$ cat src/rtl/ex_stage_md.sv
`default_nettype none
// ============================================================================
// Module   : ex_stage_md
// Purpose  : Execute stage. A combinational ALU and an iterative unsigned
//            multiply/divide unit (MUL low word, DIVU, REMU) feed the EX/MEM
//            pipeline register. A signed add/sub overflow loads an exception
//            code into EX/MEM.
// Ports    : clk, reset (async, active-low)
//            id_*        ID/EX operands, opcodes and pass-through fields
//            stall       hold the EX/MEM register
//            flush       squash: insert a bubble and abort any MD operation
//            int_detect  same effect as flush, for interrupts/exceptions
//            fwd_data    forwarding value for the instruction now in EX
//            md_busy     stall request while an MD operation is issued or
//                        running
//            ex_*        EX/MEM register, ex_out is the result
// Revision : 1.0 - initial release
// ============================================================================
module ex_stage_md #(
   parameter int         DATA_W       = 32,
   parameter int         PC_W         = 30,
   parameter int         REG_ADDR_W   = 5,
   parameter logic [2:0] OVF_EXP_CODE = 3'd4
) (
   input  logic                  clk,
   input  logic                  reset,
   input  logic [DATA_W-1:0]     id_alu_in_0,
   input  logic [DATA_W-1:0]     id_alu_in_1,
   input  logic [3:0]            id_alu_op,
   input  logic [1:0]            id_md_op,
   input  logic [PC_W-1:0]       id_pc,
   input  logic                  id_en,
   input  logic                  id_br_flag,
   input  logic [1:0]            id_mem_op,
   input  logic [DATA_W-1:0]     id_mem_wr_data,
   input  logic [1:0]            id_ctrl_op,
   input  logic [REG_ADDR_W-1:0] id_dst_addr,
   input  logic                  id_gpr_we_,
   input  logic [2:0]            id_exp_code,
   input  logic                  stall,
   input  logic                  flush,
   input  logic                  int_detect,
   output logic [DATA_W-1:0]     fwd_data,
   output logic                  md_busy,
   output logic [PC_W-1:0]       ex_pc,
   output logic                  ex_en,
   output logic                  ex_br_flag,
   output logic [1:0]            ex_mem_op,
   output logic [DATA_W-1:0]     ex_mem_wr_data,
   output logic [1:0]            ex_ctrl_op,
   output logic [REG_ADDR_W-1:0] ex_dst_addr,
   output logic                  ex_gpr_we_,
   output logic [2:0]            ex_exp_code,
   output logic [DATA_W-1:0]     ex_out
);

   localparam int c_SH_W  = $clog2(DATA_W);
   localparam int c_CNT_W = $clog2(DATA_W);
   localparam logic [c_CNT_W-1:0] c_CNT_LAST = c_CNT_W'(DATA_W - 1);

   localparam logic [3:0] c_ALU_PASS = 4'd0;
   localparam logic [3:0] c_ALU_AND  = 4'd1;
   localparam logic [3:0] c_ALU_OR   = 4'd2;
   localparam logic [3:0] c_ALU_XOR  = 4'd3;
   localparam logic [3:0] c_ALU_ADDS = 4'd4;
   localparam logic [3:0] c_ALU_ADDU = 4'd5;
   localparam logic [3:0] c_ALU_SUBS = 4'd6;
   localparam logic [3:0] c_ALU_SUBU = 4'd7;
   localparam logic [3:0] c_ALU_SHRL = 4'd8;
   localparam logic [3:0] c_ALU_SHLL = 4'd9;

   localparam logic [1:0] c_MD_NONE = 2'd0;
   localparam logic [1:0] c_MD_MUL  = 2'd1;
   localparam logic [1:0] c_MD_REMU = 2'd3;

   localparam logic [1:0] c_ST_IDLE = 2'd0;
   localparam logic [1:0] c_ST_RUN  = 2'd1;
   localparam logic [1:0] c_ST_DONE = 2'd2;

   // ------------------------------------------------------------------------
   // ALU
   // ------------------------------------------------------------------------
   logic [DATA_W-1:0] w_sum;
   logic [DATA_W-1:0] w_diff;
   logic [c_SH_W-1:0] w_shamt;
   logic [DATA_W-1:0] w_alu_out;
   logic              w_of;

   assign w_sum   = id_alu_in_0 + id_alu_in_1;
   assign w_diff  = id_alu_in_0 - id_alu_in_1;
   assign w_shamt = id_alu_in_1[c_SH_W-1:0];

   always_comb begin
      w_alu_out = '0;
      w_of      = 1'b0;
      case (id_alu_op)
         c_ALU_PASS: w_alu_out = id_alu_in_0;
         c_ALU_AND:  w_alu_out = id_alu_in_0 & id_alu_in_1;
         c_ALU_OR:   w_alu_out = id_alu_in_0 | id_alu_in_1;
         c_ALU_XOR:  w_alu_out = id_alu_in_0 ^ id_alu_in_1;
         c_ALU_ADDS: begin
            w_alu_out = w_sum;
            // like-signed operands producing a result of the other sign
            w_of = (id_alu_in_0[DATA_W-1] == id_alu_in_1[DATA_W-1]) &&
                   (w_sum[DATA_W-1] != id_alu_in_0[DATA_W-1]);
         end
         c_ALU_ADDU: w_alu_out = w_sum;
         c_ALU_SUBS: begin
            w_alu_out = w_diff;
            // differently-signed operands, result sign differs from in_0
            w_of = (id_alu_in_0[DATA_W-1] != id_alu_in_1[DATA_W-1]) &&
                   (w_diff[DATA_W-1] != id_alu_in_0[DATA_W-1]);
         end
         c_ALU_SUBU: w_alu_out = w_diff;
         c_ALU_SHRL: w_alu_out = id_alu_in_0 >> w_shamt;
         c_ALU_SHLL: w_alu_out = id_alu_in_0 << w_shamt;
         default:    w_alu_out = '0;
      endcase
   end

   // ------------------------------------------------------------------------
   // Multiply/divide FSM
   // ------------------------------------------------------------------------
   logic [1:0]         r_state;
   logic [1:0]         w_state_nxt;
   logic               w_start;
   logic               w_md_done;
   logic [1:0]         r_md_op;
   logic [DATA_W-1:0]  r_md_a;    // MUL: multiplicand, DIV: divisor
   logic [DATA_W-1:0]  r_md_b;    // MUL: multiplier, DIV: dividend -> quotient
   logic [DATA_W-1:0]  r_md_acc;  // MUL: product, DIV: partial remainder
   logic [c_CNT_W-1:0] r_cnt;

   assign w_start = id_en & (id_md_op != c_MD_NONE) & ~flush & ~int_detect;

   always_ff @(posedge clk or negedge reset) begin
      if (!reset) begin
         r_state <= c_ST_IDLE;
      end else begin
         r_state <= w_state_nxt;
      end
   end

   always_comb begin
      w_state_nxt = r_state;
      if (flush || int_detect) begin
         w_state_nxt = c_ST_IDLE;
      end else begin
         case (r_state)
            c_ST_IDLE: if (w_start)            w_state_nxt = c_ST_RUN;
            c_ST_RUN:  if (r_cnt == c_CNT_LAST) w_state_nxt = c_ST_DONE;
            c_ST_DONE: if (!stall)              w_state_nxt = c_ST_IDLE;
            default:                            w_state_nxt = c_ST_IDLE;
         endcase
      end
   end

   // md_busy is combinational so upstream freezes already in the issue cycle
   always_comb begin
      md_busy   = ((r_state == c_ST_IDLE) && w_start) || (r_state == c_ST_RUN);
      w_md_done = (r_state == c_ST_DONE);
   end

   // Iteration step values
   logic [DATA_W-1:0] w_mul_acc_nxt;
   logic [DATA_W:0]   w_rem_sh;
   logic [DATA_W:0]   w_rem_sub;
   logic              w_div_ok;
   logic [DATA_W-1:0] w_md_res;

   assign w_mul_acc_nxt = r_md_b[0] ? (r_md_acc + r_md_a) : r_md_acc;
   // Restoring division: shift the next dividend bit into the remainder and
   // subtract the divisor if it fits. A zero divisor always "fits", which
   // naturally yields quotient all-ones and remainder equal to the dividend.
   assign w_rem_sh  = {r_md_acc, r_md_b[DATA_W-1]};
   assign w_rem_sub = w_rem_sh - {1'b0, r_md_a};
   assign w_div_ok  = ~w_rem_sub[DATA_W];
   assign w_md_res  = ((r_md_op == c_MD_MUL) || (r_md_op == c_MD_REMU)) ?
                      r_md_acc : r_md_b;

   always_ff @(posedge clk or negedge reset) begin
      if (!reset) begin
         r_md_op  <= '0;
         r_md_a   <= '0;
         r_md_b   <= '0;
         r_md_acc <= '0;
         r_cnt    <= '0;
      end else if ((r_state == c_ST_IDLE) && w_start) begin
         r_md_op  <= id_md_op;
         r_md_acc <= '0;
         r_cnt    <= '0;
         if (id_md_op == c_MD_MUL) begin
            r_md_a <= id_alu_in_0;
            r_md_b <= id_alu_in_1;
         end else begin
            r_md_a <= id_alu_in_1;
            r_md_b <= id_alu_in_0;
         end
      end else if (r_state == c_ST_RUN) begin
         r_cnt <= r_cnt + 1'b1;
         if (r_md_op == c_MD_MUL) begin
            r_md_acc <= w_mul_acc_nxt;
            r_md_a   <= r_md_a << 1;
            r_md_b   <= r_md_b >> 1;
         end else if (w_div_ok) begin
            r_md_acc <= w_rem_sub[DATA_W-1:0];
            r_md_b   <= {r_md_b[DATA_W-2:0], 1'b1};
         end else begin
            r_md_acc <= w_rem_sh[DATA_W-1:0];
            r_md_b   <= {r_md_b[DATA_W-2:0], 1'b0};
         end
      end
   end

   always_comb begin
      fwd_data = '0;
      if (id_md_op == c_MD_NONE) begin
         fwd_data = w_alu_out;
      end else if (w_md_done) begin
         fwd_data = w_md_res;
      end
   end

   // ------------------------------------------------------------------------
   // EX/MEM register
   // ------------------------------------------------------------------------
   logic w_ovf;
   logic w_bubble;

   // w_of is only ever set for ADDS/SUBS
   assign w_ovf = id_en & w_of;
   // A flush beats a stall; md_busy only bubbles when not stalled, so MEM
   // never sees the previous instruction twice.
   assign w_bubble = flush | int_detect | (~stall & md_busy);

   always_ff @(posedge clk or negedge reset) begin
      if (!reset) begin
         ex_pc          <= '0;
         ex_en          <= 1'b0;
         ex_br_flag     <= 1'b0;
         ex_mem_op      <= '0;
         ex_mem_wr_data <= '0;
         ex_ctrl_op     <= '0;
         ex_dst_addr    <= '0;
         ex_gpr_we_     <= 1'b1;
         ex_exp_code    <= '0;
         ex_out         <= '0;
      end else if (w_bubble) begin
         ex_pc          <= '0;
         ex_en          <= 1'b0;
         ex_br_flag     <= 1'b0;
         ex_mem_op      <= '0;
         ex_mem_wr_data <= '0;
         ex_ctrl_op     <= '0;
         ex_dst_addr    <= '0;
         ex_gpr_we_     <= 1'b1;
         ex_exp_code    <= '0;
         ex_out         <= '0;
      end else if (!stall) begin
         ex_pc          <= id_pc;
         ex_en          <= id_en;
         ex_br_flag     <= id_br_flag;
         ex_mem_op      <= id_mem_op;
         ex_mem_wr_data <= id_mem_wr_data;
         ex_ctrl_op     <= id_ctrl_op;
         ex_dst_addr    <= id_dst_addr;
         ex_out         <= w_md_done ? w_md_res : w_alu_out;
         // an incoming exception outranks overflow
         if (id_exp_code != 3'd0) begin
            ex_exp_code <= id_exp_code;
            ex_gpr_we_  <= id_gpr_we_;
         end else if (w_ovf) begin
            ex_exp_code <= OVF_EXP_CODE;
            ex_gpr_we_  <= 1'b1;
         end else begin
            ex_exp_code <= 3'd0;
            ex_gpr_we_  <= id_gpr_we_;
         end
      end
   end

endmodule
`default_nettype wire

$ cat config.mk
export PLATFORM = ihp-sg13g2
export DESIGN_NAME = ex_stage_md
export DESIGN_NICKNAME = d
export VERILOG_FILES = /design/src/rtl/ex_stage_md.sv
export SDC_FILE = /design/constraint.sdc
export NUM_CORES = 1
export LEC_CHECK = 0
export BUFFER_PORTS_ARGS = -buffer_cell sg13g2_buf_4
export CAP_MARGIN = 20
export CORE_MARGIN = 30
export CORE_UTILIZATION = 50
export DETAILED_ROUTE_END_ITERATION = 16
export PLACE_DENSITY = 0.72
export SETUP_SLACK_MARGIN = 0.4
export SYNTH_ARGS = -nofsm -noshare
export SYNTH_HDL_FRONTEND = slang
export SYNTH_SLANG_ARGS = --single-unit
export TNS_END_PERCENT = 5
$ cat constraint.sdc
create_clock -name clk -period 6 [get_ports clk]
set_input_delay 0.6 -clock clk [delete_from_list [all_inputs] [get_ports clk]]
set_output_delay 0.6 -clock clk [all_outputs]
set_load 0.005 [all_outputs]
==> flow_summary.ini, run 1 <==
[worst_hold_path]
hp-start = ex_out[18]
hold_class = reg2reg

[worst_setup_path]
start_kind = input pin
crit_chain = buf_4, buf_1, nand2b_1, o21ai_1, a21o_1, a221oi_1, nand2_2, a221oi_1, a21oi_1, a221oi_1, a221oi_1, o21ai_1, a221oi_1, nor4_1, or4_1, nand4_1, and4_1, o21ai_1, buf_4
crit_arrival_ns = 4.06
worstSetupStartpoint = id_alu_in_1[0]
crit_fanout = 8
cp.required_ns = 5.40
cp-end-kind = primary output
cp_common_cell = a221oi_1
crit_type = in2out
crit_family = compound AO/OA/AOI/OAI gates
r2r-start = r_md_acc[16]
crit_path_max_incr_delay_ns = 0.60
critical-path-slowest-cell = a221oi_1
crit_buf_inv = 3

[synth]
synth_most_common_cell = o21ai_1
synth_top_area_share_pct = 26.2
synth_common_cells = o21ai_1, nand2_1, nor2_1, buf_1, inv_1
synth_top_area_cell = dfrbpq_1
syn-cell-area_um2 = 40100
ys_warn_count = 1
synth.area.top_cells = dfrbpq_1, o21ai_1, nand2_1
synth_cells = 3312
ys_seq_area_share_pct = 26.2
avgSynthCellArea_um2 = 12.1
synthesis.nets = 3464
synth_ff_type = dfrbpq_1
synth_seq_cells = 214
ys_types = 42

[cts]
cts_resized = 0
cts_buffers = 32
clkTransAtPathRegs_ns = 0.02
clk_path_buf_depth = 3
cts_root_buf = buf_16
clock_latency_ns = 0.25
postCtsSetupBuffers = 0
cts.sinks = 214
cts_hold_repair.buffers = 0
cts_tree = built
h-tree-depth = 2

[detailed_routing]
avgRoutedWirePerCell_um = 34.6
via_count = 26238
wl_um = 125000
drt_pre_antenna_iters = 5
final_antenna_net_count = 0
vias_per_cell = 7.24
drt_iter0_markers = 2525
drc_errors = 0

[sta]
worstMarginPinSlew_ns = 0.693
tns_ns = 0
fin_crit_sh_pct = 77.7
finalHoldViolCount = 0
fmax_mhz = 214
slew_violations = 0
relSlewSlack_pct = 72.3
drv_fanout = 0
clock_skew_ns = 0.00660
grt_setup_unrepaired = false
setup_viol = 0
period_minus_slack_ns = 4.66

[floorplanning]
die_y_um = 343
num_io_pins = 294
core_um2 = 79100
taps = 0
dieArea_um2 = 118000
fp.dieW_um = 343
start_util_pct = 50.7
num_rows = 74

[final_layout]
layout-drive-gt1-share_pct = 9.99
area_growth_pct = 12.6
postLayoutCoreUtil_pct = 57.0
antennaDiodeCount = 0
layout.nets = 3777
fillers = 4487

[grt]
overflow = 0
antenna_found_initial = 0
grt_first_pass_wirelength_um = 181000
grt_start_max_net_pins = 9
grt_usage_pct = 13.3
grt_pass1_vias = 23711

[power]
p_int_mw = 4.34
p_leak_nw = 2380
irDropWorstVdd_uv = 8710
switching_share_pct = 36.5
p_clk_share_pct = 18.2
powerDensity_nw_per_um2 = 152
switchingPower_mw = 2.50
pwr-share-comb_pct = 44.3
total_power_mw = 6.84
seqPwrFrac_pct = 37.5

[run]
drv_cap = 0

[run_status]
status = finished clean

[placement]
port_buffers = 293
dp_hpwl_um = 106000
gp_congestion = 0.630
==> logic make-up after synthesis <==
logic type	after synthesis	share of synthesized area [%]
compound gates	999	25.0
mux	148	6.76
simple gates	1160	23.9
flops	214	26.2
buf+inv	611	11.7
xor+xnor	180	6.52
==> layout by cell type, fill, tap and decap left out, types with 6 or more instances in the layout <==
cell type  instances
buf_1            370
nand2b_1          58
nor2_2            14
dfrbpq_1         214
a21o_1            50
nand3b_1           9
inv_1            221
and2_1            43
and3_1            11
buf_4            293
xnor2_1          108
or2_1             29
nand4_1           17
nor4_1            20
a22oi_1          210
o21ai_1          446
buf_16            33
a21oi_1          220
a221oi_1          71
nor3_1            87
mux2_1           146
or3_1              7
nor2b_1           43
xor2_1            72
and4_1             6
nor2_1           326
nand2_1          397
nand3_1           77
==> sequential cells by signal, indices dropped and copies added (netlist names) <==
name,count
ex_br_flag,1
ex_ctrl_op,2
ex_dst_addr,5
ex_en,1
ex_exp_code,3
ex_gpr_we_,1
ex_mem_op,2
ex_mem_wr_data,32
ex_out,32
ex_pc,30
r_cnt,5
r_md_a,32
r_md_acc,32
r_md_b,32
r_md_op,2
r_state,2
==> cell type report <==
class	instances	area (µm²)	share of cell area, %
clock inverters	1	7.26	0.0161
clock buffers	33	1500	3.32
flip-flops and latches	214	10500	23.2
repair buffers	663	6940	15.4
multi-input cells	2487	24900	55.2
inverters	227	1280	2.83
==> through the flow <==
stage	instance area [µm²]	instances	hold WS, ns	setup slack [ns]
2_1_floorplan	40100	3312	0.263	2.63
3_3_place_gp	43600	3591	0.274	1.67
3_5_place_dp	43600	3591	0.280	1.48
4_1_cts	45100	3625	0.287	1.47
5_1_grt	45100	3625	0.310	1.16
6_report	45100	3625	0.286	1.34
==> metal layers <==
layer	global-route usage (%)	wire length, µm	vias to the layer above	share of wire (%)
Metal5	0	301	-	0.24
Metal4	1.68	14600	59	12
Metal3	18.7	49700	1722	40
Metal2	34.7	60700	12387	48
Metal1	-	-	12070	-
==> worst register-to-register path: cells and delay by family, from the launching register on <==
| family | cells | stage delay [ns] |
|---|---|---|
| DFF | 1 | 0.30 |
| AOI/OAI and AO/OA | 6 | 0.82 |
| and+or+nand+nor | 9 | 1.80 |
| buffers and inverters | 1 | 0.29 |
| xor gates and xnor gates | 1 | 0.39 |
==> path summary, 6_finish.rpt <==
path,end,slack (ns),depth (start not counted)
min in group asynchronous,r_md_a[10],0.55,1
max,fwd_data[31],1.34,19
min,ex_out[18],0.29,2
max in group asynchronous,r_md_acc[28],4.33,5
min reg2reg,ex_out[18],0.29,2
max reg2reg,r_md_acc[0],2.28,17
==> power by group through the flow <==
stage	Combinational (mW)	Clock [mW]	Sequential [mW]
after global routing	3.30	1.29	2.60
after CTS	2.98	1.24	2.56
after floorplan	2.61	0	2.40
after global placement	2.87	0	2.56
final	3.03	1.24	2.57
after detailed placement	2.96	0	2.58
(Power assumes the default switching activity.)
==> inputs of run 2 (changes only) <==
--- a/config.mk
+++ b/config.mk
@@ -10,7 +10,7 @@
 export CORE_MARGIN = 30
 export CORE_UTILIZATION = 50
 export DETAILED_ROUTE_END_ITERATION = 16
-export PLACE_DENSITY = 0.72
+export PLACE_DENSITY = 0.75
 export SETUP_SLACK_MARGIN = 0.4
 export SYNTH_ARGS = -nofsm -noshare
 export SYNTH_HDL_FRONTEND = slang
==> constraint.sdc (replaced) <==
create_clock -name clk -period 4 [get_ports clk]
set_input_delay 0.4 -clock clk [delete_from_list [all_inputs] [get_ports clk]]
set_output_delay 0.4 -clock clk [all_outputs]
set_load 0.005 [all_outputs]
==> run 2 against run 1 <==
  * Power is 51% higher
  * Critical endpoint is now fwd_data[25]
  * Utilization up 0.58 points
  * First-iteration DRC count rose by 5.5%
  * Worst hold slack got worse by 0.0019 ns
  * Largest power group unchanged
  * Critical path type unchanged
  * Final area rose by 1.0%
==> flow_summary.ini, run 2 (synthesis results as in run 1) <==
[run_status]
status = finished clean

[detailed_routing]
wl_um = 124000
drt_pre_antenna_iters = 7
via_count = 26487
metal3WireLength_um = 49600
vias_per_cell = 7.22
drt_iter0_markers = 2664
metal2_length_um = 59900
metal4WireLength_um = 14300
avgRoutedWirePerCell_um = 33.9
final_antenna_net_count = 0
drc_errors = 0

[sta]
clock_skew_ns = 0.0105
setup_viol = 0
grt_setup_unrepaired = true
tns_ns = 0
worstMarginPinSlew_ns = 0.604
fmax_mhz = 281
slew_violations = 0
hold_ws_ns = 0.284
finalHoldViolCount = 0
fin_crit_sh_pct = 88.9
drv_fanout = 0
period_minus_slack_ns = 3.56
relSlewSlack_pct = 75.9

[final_layout]
area_growth_pct = 13.7
antennaDiodeCount = 0
fillers = 4474
layout_common_cells = o21ai_1, buf_1, nand2_1
layout.nets = 3818
postLayoutCoreUtil_pct = 57.6
layout-drive-gt1-share_pct = 10.3
layout_commonest_cell = o21ai_1

[worst_setup_path]
crit_fanout = 5
crit_buf_inv = 8
cp_common_cell = a221oi_1
crit_type = in2out
critical_path_cell_count = 23
cp-end-kind = primary output
start_kind = input pin
crit_arrival_ns = 3.16
cp.required_ns = 3.60
crit_chain = buf_4, inv_8, a221oi_1, and3_1, a221oi_1, buf_2, buf_1, a221oi_1, a21oi_2, a21oi_1, a22oi_1, and3_2, buf_8, a221oi_1, buf_2, o21ai_1, buf_1, nand3_1, nand3b_1, a21o_1, a21o_2, a22oi_1, buf_4
crit_family = compound AO/OA/AOI/OAI gates
crit_path_max_incr_delay_ns = 0.23
reg2reg_depth = 18
critical-path-slowest-cell = a221oi_1

[floorplanning]
taps = 0
start_util_pct = 50.7
core_um2 = 79100
fp.dieW_um = 343
num_rows = 74
die_y_um = 343
dieArea_um2 = 118000
num_io_pins = 294

[grt]
antenna_found_initial = 0
grt_start_max_net_pins = 9
grt_first_pass_wirelength_um = 179000
grt_usage_pct = 13.1
overflow = 0
grt_pass1_vias = 23718

[cts]
cts_root_buf = buf_16
clkTransAtPathRegs_ns = 0.02
cts_tree = built
cts_buffers = 32
cts_hold_repair.buffers = 0
clock_latency_ns = 0.26
cts.sinks = 214
h-tree-depth = 2
clk_path_buf_depth = 3

[worst_hold_path]
min_path_cells = 2
hold_class = reg2reg

[run]
drv_cap = 0

[placement]
port_buffers = 293
gp_congestion = 0.630
dp_hpwl_um = 105000

[power]
irDropWorstVdd_uv = 4570
p_int_mw = 6.57
seqPwrFrac_pct = 37.1
p_clk_share_pct = 18.1
p_leak_nw = 2350
powerDensity_nw_per_um2 = 227
switching_share_pct = 36.5
pwr-share-comb_pct = 44.8
switchingPower_mw = 3.77
[run 2: cell count changes in the layout (fill, tap and decap cells not counted), moves of 2 or more]
| cell | change |
|---|---|
| buf_2 | +9 |
| a21oi_1 | -2 |
| buf_4 | -6 |
| buf_1 | +29 |
| buf_8 | +8 |
| a21oi_2 | +2 |
[run 2: worst register-to-register path: cells and delay by family, from the launching register on]
kind	cells	stage delay (ns)
AND/OR/NAND/NOR	9	1.65
AO/OA/AOI/OAI	5	0.73
XOR/XNOR	2	0.21
flip-flops	1	0.31
buffers and inverters	2	0.35
[run 2: worst paths after layout]
| path | start | end | slack (ns) |
|---|---|---|---|
| max | id_alu_in_1[6] | fwd_data[25] | 0.44 |
| min | ex_out[8] | ex_out[8] | 0.28 |
| max reg2reg | r_md_acc[16] | r_md_acc[7] | 0.61 |
| min reg2reg | ex_out[8] | ex_out[8] | 0.28 |
| max in group asynchronous | reset | ex_pc[28] | 2.48 |
| min in group asynchronous | reset | r_md_b[0] | 0.36 |
[run 2: per-layer routing]
metal / part of all wire (%) / vias up / global-route usage, %
Metal5: 0.22 / - / 0.0291
Metal4: 12 / 43 / 1.68
Metal3: 40 / 1936 / 18.6
Metal2: 48 / 12351 / 33.8
Metal1: - / 12157 / -
[run 2: power by group through the flow]
stage               combinational (mW)  sequential [mW]  clock, mW
floorplan                         3.92             3.61          0
global placement                  4.32             3.84          0
detailed placement                4.47             3.85          0
CTS                               4.50             3.83       1.86
global route                      5.02             3.88       1.94
finish                            4.63             3.84       1.87
[run 2: through the flow]
stage	std cells	instance area [µm²]	worst slack [ns]	power (mW)
finish	3667	45600	0.442	10.3
global route	3667	45600	0.262	10.8
CTS	3644	45200	0.407	10.2
detailed placement	3601	43700	0.268	8.32
global placement	3601	43700	0.314	8.16
floorplan	3312	40100	1.03	7.53
[run 2: layout make-up]
cell class                      count  area (µm²)  area share (%)
Inverter                          227        1280            2.81
Clock inverter                      2        10.9          0.0239
Timing Repair Buffer              704        7380            16.2
Sequential cell                   214       10500            23.0
Multi-Input combinational cell   2487       24900            54.7
Clock buffer                       33        1500            3.29
[run 2: repair_timing]
action                                  in CTS  in global routing
pin swaps                                    5                 31
endpoints found under the setup margin       6                 40
gates resized for setup                      1                 19
setup buffers                                8                 23
==> inputs of run 3 (changes only) <==
--- a/config.mk
+++ b/config.mk
@@ -9,6 +9,7 @@
 export CAP_MARGIN = 20
 export CORE_MARGIN = 30
 export CORE_UTILIZATION = 50
+export CTS_BUF_LIST = sg13g2_buf_2
 export DETAILED_ROUTE_END_ITERATION = 16
 export PLACE_DENSITY = 0.75
 export SETUP_SLACK_MARGIN = 0.4
==> run 3 against run 2 <==
  * Maximum frequency is 0.81% lower
  * Critical endpoint is now fwd_data[31]
  * Largest cell class unchanged
  * Sequential share of layout area is 0.28 points higher
  * Flip-flop and latch count stayed put
  * Power is 9.2% lower
  * Count of clock-buffer cells in the layout is 32 higher
  * Non-clock buffer count is 9 higher
==> flow_summary.ini, run 3 (synthesis results as in run 1) <==
[sta]
relSlewSlack_pct = 72.5
finalHoldViolCount = 0
hold_ws_ns = 0.0856
worstMarginPinSlew_ns = 0.690
slew_violations = 0
period_minus_slack_ns = 3.59
tns_ns = 0
grt_setup_unrepaired = true
fmax_mhz = 279
clock_skew_ns = 0.0288
drv_fanout = 0
fin_crit_sh_pct = 89.7
setup_viol = 0

[power]
powerDensity_nw_per_um2 = 209
switchingPower_mw = 3.69
switching_share_pct = 39.3
p_clk_share_pct = 10.0
pwr-share-comb_pct = 49.4
p_leak_nw = 2350
seqPwrFrac_pct = 40.6
p_int_mw = 5.69
irDropWorstVdd_uv = 5190

[grt]
grt_pass1_vias = 23853
grt_first_pass_wirelength_um = 179000
antenna_found_initial = 0
grt_usage_pct = 13.2
grt_start_max_net_pins = 9
overflow = 0

[final_layout]
area_growth_pct = 12.4
layout_common_cells = o21ai_1, buf_1, nand2_1
layout-drive-gt1-share_pct = 11.3
layout_commonest_cell = o21ai_1
antennaDiodeCount = 0
layout.nets = 3857

[detailed_routing]
drt_iter0_markers = 2863
avgRoutedWirePerCell_um = 33.3
vias_per_cell = 7.08
final_antenna_net_count = 0
drt_pre_antenna_iters = 5
wl_um = 125000
drc_errors = 0
via_count = 26494

[worst_setup_path]
crit_path_max_incr_delay_ns = 0.25
r2r-start = r_md_a[18]
start_kind = input pin
r2r_slack_ns = 0.62
critical-path-slowest-cell = a221oi_1
crit_chain = buf_16, nor2b_2, a221oi_1, and3_1, a22oi_1, nand2_2, a221oi_1, buf_2, o21ai_1, a221oi_1, buf_2, a221oi_1, o21ai_1, a221oi_1, nor4_1, or4_1, or3_1, and4_1, o21ai_1, buf_4
cp.required_ns = 3.60
crit_arrival_ns = 3.19
r2r-end = r_md_acc[7]
reg2reg_depth = 18
cp-end-kind = primary output
cp_common_cell = a221oi_1
crit_fanout = 7
crit_type = in2out

[cts]
cts.sinks = 214
cts_tree = built
cts_buffers = 62
cts_root_buf = buf_2
clk_path_buf_depth = 3
clkTransAtPathRegs_ns = 0.06
clock_latency_ns = 0.49
h-tree-depth = 3

[run_status]
status = finished clean

[worst_hold_path]
min_path_cells = 3
min_to = ex_mem_op[1]
hp-start = id_mem_op[1]
hold_class = in2reg

[placement]
gp_congestion = 0.630
port_buffers = 293
dp_hpwl_um = 105000

[floorplanning]
dieArea_um2 = 118000
num_rows = 74
taps = 0
die_y_um = 343
start_util_pct = 50.7
fp.dieW_um = 343
num_io_pins = 294
core_um2 = 79100

[run]
drv_cap = 0
[run 3: changes by cell type in the layout (fill, tap and decap cells not counted), sizes merged]
cell  before  now
inv      229  263
buf      737  778
[run 3: power groups by stage]
stage	combinational [mW]	sequential [mW]	clock [mW]
detailed placement	4.47	3.85	0
floorplan	3.92	3.61	0
global placement	4.32	3.84	0
finish	4.64	3.81	0.935
CTS	4.50	3.81	0.920
global route	5.03	3.85	1.03
[run 3: what timing repair did]
item                       CTS  global route
gates resized for setup      1            28
pin swaps                    5            33
setup endpoints to repair    6            44
setup buffers                8            32
hold buffers                 0             0
[run 3: worst max path at each step]
stage,start,to,slack [ns],cells past startpoint
after floorplan,id_alu_in_0[1],fwd_data[31],1.03,20
after detailed placement,id_alu_in_0[0],fwd_data[25],0.27,19
after global routing,id_alu_in_0[2],fwd_data[16],0.29,19
final,id_alu_in_0[5],fwd_data[31],0.41,20
after CTS,id_alu_in_0[0],fwd_data[25],0.41,19
after global placement,id_alu_in_0[0],fwd_data[25],0.31,19
[run 3: critical path: cells and delay by family]
kind	cells	cell delay [ns]
compound gates	9	1.37
simple gates	7	0.98
buf+inv	4	0.44
[run 3: cell type report]
class	count	area, µm²
clock buffer	65	590
clock inverter	36	212
fill	4572	34100
inverter	227	1280
multi-input combinational	2487	24900
sequential	214	10500
timing repair buffer	713	7510
[run 3: layer usage]
metal	wire [µm]	global-route usage (%)	up-vias
Metal1	-	-	12249
Metal2	60800	34.2	12306
Metal3	49300	18.7	1875
Metal4	13900	1.51	64
Metal5	527	0	-
[run 3: metrics by stage]
step	setup slack, ns	total power, mW	utilization [%]	instance area [µm²]	std cells
6_report	0.413	9.38	56.9	45000	3742
5_1_grt	0.293	9.91	56.9	45000	3742
4_1_cts	0.407	9.22	56.3	44500	3710
3_5_place_dp	0.268	8.32	55.2	43700	3601
3_3_place_gp	0.314	8.16	55.2	43700	3601
2_1_floorplan	1.03	7.53	-	40100	3312
